## config.mk

```make
export PLATFORM = ihp-sg13g2
export DESIGN_NAME = ghost_collision_ctrl
export DESIGN_NICKNAME = d
export VERILOG_FILES = /design/src/rtl/ghost_collision_ctrl.sv
export SDC_FILE = /design/constraint.sdc
export NUM_CORES = 1
export LEC_CHECK = 0
export BUFFER_PORTS_ARGS = -buffer_cell sg13g2_buf_2
export CORE_ASPECT_RATIO = 0.8
export CORE_MARGIN = 35
export CORE_UTILIZATION = 40
export CTS_BUF_LIST = sg13g2_buf_4 sg13g2_buf_8 sg13g2_buf_16
export DETAILED_ROUTE_END_ITERATION = 8
export GPL_TIMING_DRIVEN = 0
export HOLD_SLACK_MARGIN = 0.05
export PLACE_DENSITY_LB_ADDON = 0.05
export RECOVER_POWER = 50
export SETUP_SLACK_MARGIN = 0.2
export SLEW_MARGIN = 20
export SYNTH_ARGS = -nofsm -noshare
export SYNTH_HDL_FRONTEND = slang
export SYNTH_SLANG_ARGS = --single-unit
```

## constraint.sdc

```tcl
create_clock -name frame_clk -period 3 [get_ports frame_clk]
set_input_delay 0.6 -clock frame_clk [delete_from_list [all_inputs] [get_ports frame_clk]]
set_output_delay 0.6 -clock frame_clk [all_outputs]
set_load 0.01 [all_outputs]
```

## src/rtl/ghost_collision_ctrl.sv

```systemverilog
// Player/ghost contact detection and the death, respawn and game-over sequencer.
// Runs once per frame on frame_clk; respawn feeds the mover resets, freeze gates movers and renderer.
module ghost_collision_ctrl #(
   parameter int NUM_GHOSTS   = 4,
   parameter int HITBOX       = 12,
   parameter int START_LIVES  = 3,
   parameter int DEATH_FRAMES = 60,
   parameter int GRACE_FRAMES = 90
) (
   input  logic                      frame_clk,
   input  logic                      Reset,
   input  logic [9:0]                pac_x,
   input  logic [9:0]                pac_y,
   input  logic [NUM_GHOSTS*10-1:0]  ghost_x,
   input  logic [NUM_GHOSTS*10-1:0]  ghost_y,
   input  logic                      restart,
   output logic [2:0]                lives,
   output logic                      hit,
   output logic [1:0]                hit_id,
   output logic                      freeze,
   output logic                      respawn,
   output logic                      game_over,
   output logic                      grace
);

   localparam int         GW = $clog2(GRACE_FRAMES + 1);
   localparam int         DW = $clog2(DEATH_FRAMES + 1);
   localparam logic [9:0] HB = 10'(HITBOX);

   typedef enum logic [1:0] {PLAY, DYING, RESPAWN, GAME_OVER} state_t;

   state_t          state_reg, state_next;
   logic [2:0]      lives_reg, lives_next;
   logic            hit_reg, hit_next;
   logic [1:0]      hit_id_reg, hit_id_next;
   logic [GW-1:0]   grace_cnt_reg, grace_cnt_next;
   logic [DW-1:0]   death_cnt_reg, death_cnt_next;

   logic [NUM_GHOSTS-1:0] contact;
   logic [1:0]            first_id;

   // Raw distances; tunnel wrap positions are deliberately not treated specially.
   generate
      for (genvar gi = 0; gi < NUM_GHOSTS; gi++) begin : g_contact
         logic [9:0] gx, gy, dx, dy;
         assign gx = ghost_x[gi*10 +: 10];
         assign gy = ghost_y[gi*10 +: 10];
         assign dx = (pac_x >= gx) ? pac_x - gx : gx - pac_x;
         assign dy = (pac_y >= gy) ? pac_y - gy : gy - pac_y;
         assign contact[gi] = (dx < HB) && (dy < HB);
      end
   endgenerate

   // Lowest-indexed ghost wins when several touch in the same frame.
   always_comb begin
      first_id = '0;
      for (int i = NUM_GHOSTS - 1; i >= 0; i--) begin
         if (contact[i]) first_id = 2'(i);
      end
   end

   always_ff @(posedge frame_clk) begin
      if (Reset) begin
         state_reg     <= PLAY;
         lives_reg     <= 3'(START_LIVES);
         hit_reg       <= 1'b0;
         hit_id_reg    <= '0;
         grace_cnt_reg <= GW'(GRACE_FRAMES);
         death_cnt_reg <= '0;
      end else begin
         state_reg     <= state_next;
         lives_reg     <= lives_next;
         hit_reg       <= hit_next;
         hit_id_reg    <= hit_id_next;
         grace_cnt_reg <= grace_cnt_next;
         death_cnt_reg <= death_cnt_next;
      end
   end

   always_comb begin
      state_next     = state_reg;
      lives_next     = lives_reg;
      hit_next       = 1'b0;
      hit_id_next    = hit_id_reg;
      grace_cnt_next = grace_cnt_reg;
      death_cnt_next = death_cnt_reg;
      case (state_reg)
         PLAY: begin
            if (grace_cnt_reg != '0) begin
               grace_cnt_next = grace_cnt_reg - GW'(1);
            end else if (|contact) begin
               hit_next       = 1'b1;
               hit_id_next    = first_id;
               lives_next     = (lives_reg != 3'd0) ? lives_reg - 3'd1 : 3'd0;
               death_cnt_next = DW'(DEATH_FRAMES - 1);
               state_next     = DYING;
            end
         end
         DYING: begin
            if (death_cnt_reg == '0)
               state_next = (lives_reg == 3'd0) ? GAME_OVER : RESPAWN;
            else
               death_cnt_next = death_cnt_reg - DW'(1);
         end
         RESPAWN: begin
            state_next     = PLAY;
            grace_cnt_next = GW'(GRACE_FRAMES);
         end
         GAME_OVER: begin
            if (restart) begin
               lives_next = 3'(START_LIVES);
               state_next = RESPAWN;
            end
         end
         default: state_next = PLAY;
      endcase
   end

   assign lives     = lives_reg;
   assign hit       = hit_reg;
   assign hit_id    = hit_id_reg;
   assign freeze    = (state_reg != PLAY);
   assign respawn   = (state_reg == RESPAWN);
   assign game_over = (state_reg == GAME_OVER);
   assign grace     = (grace_cnt_reg != '0);

endmodule

```

* Word-level counts from Yosys, hierarchy flattened *
Cells that the tools add are included.

storage, ports and cells
  bits in registers = 21

cells by class
  bitwise logic cells = 2
  $lt $le $gt $ge = 16
  add/sub/neg operators = 19
  equality and inequality tests = 9
  multiplexer cells = 30
  reductions and logical operators = 20

operator list
  cell                                                 count
  subtractor 10 bit                                    16
  >= comparator 10 bit                                 8
  < comparator 10 x 4 -> 1 bit, second input constant  8
  two-way mux 10 bit                                   8
  two-way mux 6 bit                                    3
  two-way mux 2 bit                                    8
  case mux 7 bit (2 select lines)                      1
  two-way mux 3 bit                                    4
  != test 2 bit, second input constant                 6
  case mux 6 bit (2 select lines)                      1
  AND reduction 4 bit                                  3
  case mux 2 bit (4 select lines)                      1
  nonzero test 2 bit                                   4
  two-way mux 7 bit                                    1
  nonzero test 7 bit                                   1
  subtractor 7 x 1 -> 7 bit, second input constant     1
  logical NOT 6 bit                                    1
  case mux 3 bit (2 select lines)                      1
  subtractor 6 x 1 -> 6 bit, second input constant     1
  equality test 2 bit, second input constant           2
  logical AND 1 bit                                    4
  OR reduction 4 bit                                   1
  logical NOT 3 bit                                    1
  AND reduction 3 bit                                  1
  other kinds (8)                                      10

* Logic depth before layout (Yosys ltp) *
Gate-level depths: netlist of the first run.

  depth in word-level cells = 8
  mapped depth = 16
  gate-level depth less buffers = 12

* Least setup slack after synthesis of the first run *
Ideal clock, no wire load.

  path kind = input-to-reg
  start = input ghost_x[26]
  end = register death_cnt_reg[5]
  path slack = 0.373 ns
  data required time = 2.862 ns
  stages = 16
  arrival time = 2.489 ns
  cells stage by stage = buf_1 nand2b_1 a21oi_1 or2_1 buf_1 or4_1 buf_2 and2_1 buf_2 a221oi_1 o21ai_1 nor4_1 and4_1 nor4_2 or2_1 a221oi_1

on the way
  word-level cells in the longest chain between the ends = 7
  elaborated cells on any way between the ends = 9
  classes of those cells = add/sub (2); order compare (2); eq/ne (1); mux (1); reduce/logical (3)

RTL lines
  what                                                       RTL line  source
  from (decl)                                                14        input logic [NUM_GHOSTS*10-1:0] ghost_x,
  subtractor 10 bit or >= comparator 10 bit (tied branches)  48        assign dx = (pac_x >= gx) ? pac_x - gx : gx - pac_x;
  two-way mux 10 bit (*)                                     48
  < comparator 10 x 4 -> 1 bit (*)                           50        assign contact[gi] = (dx < HB) && (dy < HB);
  logical AND 1 bit (*)                                      50
  OR reduction 4 bit (*)                                     91        end else if (|contact) begin
  != test 2 bit (no line) (*)                                -
  AND reduction 4 bit (no line) (*)                          -
  to (signal assigned)                                       76        death_cnt_reg <= death_cnt_next;
  to (decl)                                                  37        logic [DW-1:0] death_cnt_reg, death_cnt_next;

Mark *: on every way between the ends. The rest lies on a longest branch, timed or not.
A chain may end at the register's enable or synchronous reset.

* Worst setup path after layout of the first run *
  start = input ghost_x[34]
  end = register lives_reg[1] (netlist: lives[1])

on the way
  word-level cells in the longest chain between the ends = 7
  elaborated cells on any way between the ends = 9
  classes of those cells = add/sub (2); order compare (2); eq/ne (1); mux (1); reduce/logical (3)

RTL lines
  what                                                       RTL line  source
  subtractor 10 bit or >= comparator 10 bit (tied branches)  48
  two-way mux 10 bit (*)                                     48
  < comparator 10 x 4 -> 1 bit (*)                           50
  logical AND 1 bit (*)                                      50
  OR reduction 4 bit (*)                                     91
  != test 2 bit (no line) (*)                                -
  AND reduction 4 bit (no line) (*)                          -
  to (signal assigned)                                       65        lives_reg <= 3'(START_LIVES);
  to (signal assigned)                                       72        lives_reg <= lives_next;
  to (decl)                                                  33        logic [2:0] lives_reg, lives_next;

Marked as above.

==> results of run 1 <==
[cells in the mapped netlist (all sizes together), types with 25 or more instances]
cell    count  area share (%)
o21ai     134             8.4
nand2     130             6.5
nor2      125             6.3
a21oi     111             7.0
nand2b     96             6.0
buf        90             5.7
inv        80             3.0
nor2b      76             4.8
nor3       72             4.6
a221oi     68             6.8
nand3      55             3.4
xnor2      50             5.0
and2       42             2.6
a21o       39             3.4
nand4      37             2.8
a22oi      34             2.5
mux2       25             3.1
or2        25             1.6
[through the flow]
stage                     instance area [sq um]  total power [mW]  utilization, %  hold slack, ns
after floorplan                           14700              1.09               -           0.283
after global placement                    15300              1.33            43.3           0.304
after global routing                      18200              1.86            51.5           0.340
after CTS                                 16900              1.63            47.7           0.316
final                                     18200              1.75            51.5           0.315
after detailed placement                  15600              1.35            44.2           0.307
[timing repair]
| action | in CTS | in global routing |
|---|---|---|
| setup endpoints to repair | 13 | 13 |
| pin swaps | 64 | 97 |
| setup buffers | 92 | 72 |
| resized for setup | 96 | 119 |
| gates cloned | 0 | 0 |
[logic make-up after synthesis]
group           after synthesis  share of synthesized area, %
other cells                   1                        0.0500
mux                          25                          3.12
buf+inv                     170                          8.76
xor+xnor                     66                          6.60
flops                        21                          7.09
compound gates              386                          28.1
simple gates                744                          46.2
[worst max-delay path, delay by kind of cell]
family / cells / cell delay (ns)
compound gates: 2 / 0.18
simple gates: 8 / 1.33
buf+inv: 4 / 0.36
xor+xnor: 2 / 0.39
[path summary, 6_finish.rpt]
path                                    to  depth (start not counted)
min                  lives[2]$_SDFFE_PP0P_                          2
max                  lives[1]$_SDFFE_PP1P_                         16
max reg2reg  death_cnt_reg[5]$_SDFFE_PP0P_                          6
min reg2reg          lives[2]$_SDFFE_PP0P_                          2
[per-layer routing]
metal | share of wire [%] | GRT usage (%) | up-vias
Metal1 | - | - | 5613
Metal4 | 5.9 | 0.348 | 6
Metal5 | 0.10 | 0 | -
Metal2 | 48 | 19.5 | 5226
Metal3 | 46 | 14.7 | 478
[area by class of cell]
class | count | area, sq um
Buffer | 90 | 1100
Inverter | 80 | 481
Tie cell | 21 | 152
Multi-Input combinational cell | 1221 | 12600
Fill cell | 2298 | 17100
Clock buffer | 5 | 118
Timing Repair Buffer | 277 | 2730
Sequential cell | 21 | 1030
Clock inverter | 3 | 16.3
[report_power, final]
| group | internal [mW] | total [mW] | switching (mW) |
|---|---|---|---|
| clock | 0.126 | 0.206 | 0.0794 |
| combinational | 0.520 | 1.17 | 0.645 |
| sequential | 0.375 | 0.378 | 0.00271 |
| total | 1.02 | 1.75 | 0.727 |
==> reports/results.ini, run 1 <==
[logic_synthesis]
syn_inst = 1413
ys_warn_count = 1
synth_seq_cells = 21
avgSynthCellArea_sq_um = 10.3
synth_area_sq_mm = 0.0145
yosysSeqAreaShare_pct = 7.09
yosys.cell_types.count = 37
ys.flop_type = dfrbpq_1

[clock_network]
clockBufferDepth = 2
path_clk_slew_ns = 0.03
cts_buffers = 5
clock_latency_ns = 0.14
cts_htree_levels = 2
root_buffer = buf_8
cts_tree = built
clock-sinks = 21
ctsHoldBuffers = 0

[setup_path]
crit_fanout = 6
max_stage_delay_ns = 0.24
critPathLaunch = ghost_x[34]
regToRegStartpoint = grace_cnt_reg[0]$_SDFFE_PP0P_
reg2reg_setup_slack_ns = 1.20
worstPathRequired_ns = 3.02
path_cells = buf_2 -> xnor2_1 -> nand4_1 -> nor3_2 -> or4_1 -> buf_1 -> a22oi_1 -> a22oi_1 -> xor2_1 -> nand4_1 -> nor4_2 -> nor4_2 -> buf_2 -> buf_8 -> nor4_2 -> nand3b_1
worst_path_most_repeated_cell = nor4_2
criticalPathCategory = in2reg
end_kind = register
cp_slowest_cell = xnor2_1
arrival_ns = 2.85
startpoint_type = input port

[status]
outcome = completed

[grt]
grt_pass1_wl_mm = 69.8
grt_max_degree = 9
grtUsageTotal_pct = 8.50
grt.overflow.total = 0
antenna_found_initial = 0
grt_pass1_vias = 10617

[placement]
place_hpwl_mm = 39.0
dp.cells = 1546
port_buffers = 71
post-place-ws_ns = -0.601
routabilityCongestion = 0.514

[timing]
worst_slew_margin_rel_pct = 80.3
final_hold_viol_count = 0
finalWorstSetupSlack_ns = 0.172
period_share_pct = 94.3
worst_pin_slew_ns = 0.494
grt_setup_unrepaired = true
fmax_mhz = 354
min_period_ns = 2.83
finalSetupViolCount = 0
maxSlewViolCount = 0
drv_fanout = 0
setup-tns-final_ns = 0
worst_clock_skew_ns = 0.00100

[die]
die_w_um = 283
rows = 44
initial_core_util_pct = 41.1
die_h_um = 240
fp.coreArea_sq_mm = 0.0354
dieArea_sq_mm = 0.0680
ios = 113
tap_cells = 0

[final_layout]
final_cell_mix = buf_1 (196), o21ai_1 (134), nand2_1 (121)
final_common_cell = buf_1
stdcell_count = 1718
finalNetCount = 1820
drive_above_1_share_pct = 15.2
syn2layout_area_growth_pct = 25.5
largest_register_ffs = 7
antenna_cells = 0

[route]
drt-initial-drc-count = 776
drt-total-wl_mm = 48.0
ant_nets = 0
metal3_length_mm = 21.9
dr.pass1.iters = 5
vias = 11323
vias_per_cell = 6.59
wl_per_cell_um = 27.9
wl_metal4_mm = 2.81
wl_metal2_mm = 23.2
drc = 0

[pwr]
power_leakage_nw = 1140
peakVddDrop_mv = 2.51
p_per_area_mw_per_mm2 = 96.1

[min_path]
hp-class = reg2reg
min_from = lives[2]$_SDFFE_PP0P_

[run]
cap_viol_max_count = 0

Note: power is estimated with default switching activity, not from simulation.
==> inputs of run 2 (changes only) <==
--- a/config.mk
+++ b/config.mk
@@ -7,12 +7,13 @@
 export LEC_CHECK = 0
 export BUFFER_PORTS_ARGS = -buffer_cell sg13g2_buf_2
 export CORE_ASPECT_RATIO = 0.8
-export CORE_MARGIN = 35
+export CORE_MARGIN = 20
 export CORE_UTILIZATION = 40
 export CTS_BUF_LIST = sg13g2_buf_4 sg13g2_buf_8 sg13g2_buf_16
 export DETAILED_ROUTE_END_ITERATION = 8
 export GPL_TIMING_DRIVEN = 0
 export HOLD_SLACK_MARGIN = 0.05
+export MAX_ROUTING_LAYER = Metal4
 export PLACE_DENSITY_LB_ADDON = 0.05
 export RECOVER_POWER = 50
 export SETUP_SLACK_MARGIN = 0.2
==> reports/results.ini, run 2 (synthesis gave the netlist of run 1 again) <==
[status]
outcome = completed  ; unchanged

[route]
wl_metal2_mm = 21.6  ; was 23.2 mm
dr.pass1.iters = 4  ; was 5
ant_nets = 0  ; unchanged
wl_per_cell_um = 26.6  ; was 27.9 um
vias = 11127  ; was 11323
drc = 0  ; unchanged
highest_layer = Metal4  ; was Metal5
metal3_length_mm = 21.0  ; was 21.9 mm
wl_metal4_mm = 2.51  ; was 2.81 mm
drt-total-wl_mm = 45.0  ; was 48.0 mm
vias_per_cell = 6.57  ; was 6.59
drt-initial-drc-count = 680  ; was 776

[setup_path]
arrival_ns = 2.85  ; about the same
worst-r2r-cell-count = 6  ; unchanged
end_kind = register  ; unchanged
path_cells = buf_2 -> buf_8 -> buf_8 -> inv_4 -> buf_8 -> a221oi_1 -> o21ai_1 -> and4_1 -> buf_1 -> nor2_2 -> mux2_1 -> a21o_1 -> nor4_2 -> and4_2 -> nor4_2 -> buf_1 -> buf_2 -> o21ai_1 -> and3_1  ; was buf_2 -> xnor2_1 -> nand4_1 -> nor3_2 -> or4_1 -> buf_1 -> a22oi_1 -> a22oi_1 -> xor2_1 -> nand4_1 -> nor4_2 -> nor4_2 -> buf_2 -> buf_8 -> nor4_2 -> nand3b_1
max_stage_delay_ns = 0.27  ; was 0.24 ns
startpoint_type = input port  ; unchanged
criticalPathCategory = in2reg  ; unchanged
crit_fanout = 8  ; was 6
worst_path_most_repeated_cell = buf_8  ; was nor4_2
cp_slowest_cell = and4_2  ; was xnor2_1
worstPathRequired_ns = 3.02  ; about the same

[placement]
routabilityCongestion = 0.657  ; was 0.514
port_buffers = 71  ; unchanged
post-place-ws_ns = -0.644  ; was -0.601 ns
dp.cells = 1546  ; unchanged
place_hpwl_mm = 36.9  ; was 39.0 mm
placed_cell_area_sq_mm = 0.0156  ; unchanged

[timing]
fmax_mhz = 354  ; about the same
worst_slew_margin_rel_pct = 81.4  ; was 80.3%
worst_clock_skew_ns = 0.00103  ; was 0.00100 ns
maxSlewViolCount = 0  ; unchanged
finalSetupViolCount = 0  ; unchanged
grt_setup_unrepaired = true  ; unchanged
finalWorstSetupSlack_ns = 0.177  ; was 0.172 ns
final_hold_viol_count = 0  ; unchanged
drv_fanout = 0  ; unchanged
whs_ns = 0.308  ; was 0.315 ns
min_period_ns = 2.82  ; was 2.83 ns
worst_pin_slew_ns = 0.466  ; was 0.494 ns
period_share_pct = 94.1  ; was 94.3%

[clock_network]
ctsHoldBuffers = 0  ; unchanged
cts_tree = built  ; unchanged
root_buffer = buf_8  ; unchanged
clock-sinks = 21  ; unchanged
clockBufferDepth = 2  ; unchanged
cts_buffers = 5  ; unchanged
cts_htree_levels = 2  ; unchanged
clock_latency_ns = 0.14  ; about the same
path_clk_slew_ns = 0.03  ; about the same

[final_layout]
syn2layout_area_growth_pct = 24.1  ; was 25.5%
largest_register_ffs = 7  ; unchanged
final_common_cell = buf_1  ; unchanged
antenna_cells = 0  ; unchanged
final_cell_mix = buf_1 (175), o21ai_1 (134), nand2_1 (123)  ; was buf_1 (196), o21ai_1 (134), nand2_1 (121)
drive_above_1_share_pct = 15.5  ; was 15.2%
fin_area_sq_mm = 0.0180  ; was 0.0182 sq mm
finalNetCount = 1796  ; was 1820
stdcell_count = 1694  ; was 1718

[pwr]
p_per_area_mw_per_mm2 = 96.2  ; was 96.1 mW/mm^2
power_leakage_nw = 1160  ; was 1140 nW
peakVddDrop_mv = 1.08  ; was 2.51 mV

[grt]
grt_pass1_wl_mm = 67.0  ; was 69.8 mm
grt_max_degree = 9  ; unchanged
grtUsageTotal_pct = 14.4  ; was 8.50%
grt.overflow.total = 0  ; unchanged
grt_pass1_vias = 10450  ; was 10617
antenna_found_initial = 0  ; unchanged

[die]
rows = 44  ; unchanged
ios = 113  ; unchanged
dieArea_sq_mm = 0.0532  ; was 0.0680 sq mm
tap_cells = 0  ; unchanged
die_h_um = 210  ; was 240 um
die_w_um = 253  ; was 283 um
initial_core_util_pct = 41.1  ; unchanged
fp.coreArea_sq_mm = 0.0354  ; unchanged

[run]
cap_viol_max_count = 0  ; unchanged

[min_path]
hp-class = reg2reg  ; unchanged
hold_depth = 2  ; unchanged

==> run 2: area by class of cell <==
cell class / count / area, sq um
buffer: 90 / 1130
inverter: 80 / 477
sequential: 21 / 1030
timing repair buffer: 253 / 2490
tie: 21 / 152
multi-input combinational: 1221 / 12600
clock buffer: 5 / 118
fill: 2260 / 17300
clock inverter: 3 / 16.3
==> run 2: worst paths after layout <==
path | start | end | slack (ns)
worst max-delay path | pac_y[2] | state_reg[0]$_SDFFE_PP0P_ | 0.18
worst min-delay path | death_cnt_reg[2]$_SDFFE_PP0P_ | death_cnt_reg[2]$_SDFFE_PP0P_ | 0.31
worst max register to register | grace_cnt_reg[0]$_SDFFE_PP0P_ | death_cnt_reg[5]$_SDFFE_PP0P_ | 1.22
worst min register to register | death_cnt_reg[2]$_SDFFE_PP0P_ | death_cnt_reg[2]$_SDFFE_PP0P_ | 0.31
==> run 2: metrics by stage <==
step                utilization (%)  power (mW)  TNS, ns
detailed placement             44.2        1.35    -6.35
CTS                            46.6        1.61        0
global route                   51.0        1.85        0
floorplan                         -        1.09        0
finish                         51.0        1.73        0
global placement               43.3        1.33    -1.38
==> run 2: timing repair <==
action,4_1_cts,5_1_grt
endpoints found under the setup margin,13,13
setup buffers,54,86
gates resized for setup,78,135
pin swaps,37,102
==> run 2: worst max-delay path: cells and delay by family <==
kind | cells | cell delay [ns]
simple gates | 6 | 0.85
compound gates | 4 | 0.60
buf+inv | 8 | 0.58
mux | 1 | 0.21
==> run 2: layer usage <==
layer / vias to the layer above / GRT usage (%)
Metal5: - / -
Metal4: 0 / 0.172
Metal3: 444 / 18.1
Metal2: 5109 / 24.0
Metal1: 5574 / -
==> run 2: where the power goes <==
| group | internal, mW | switching [mW] |
|---|---|---|
| logic | 0.514 | 0.637 |
| clock network | 0.126 | 0.0772 |
| registers | 0.376 | 0.00277 |
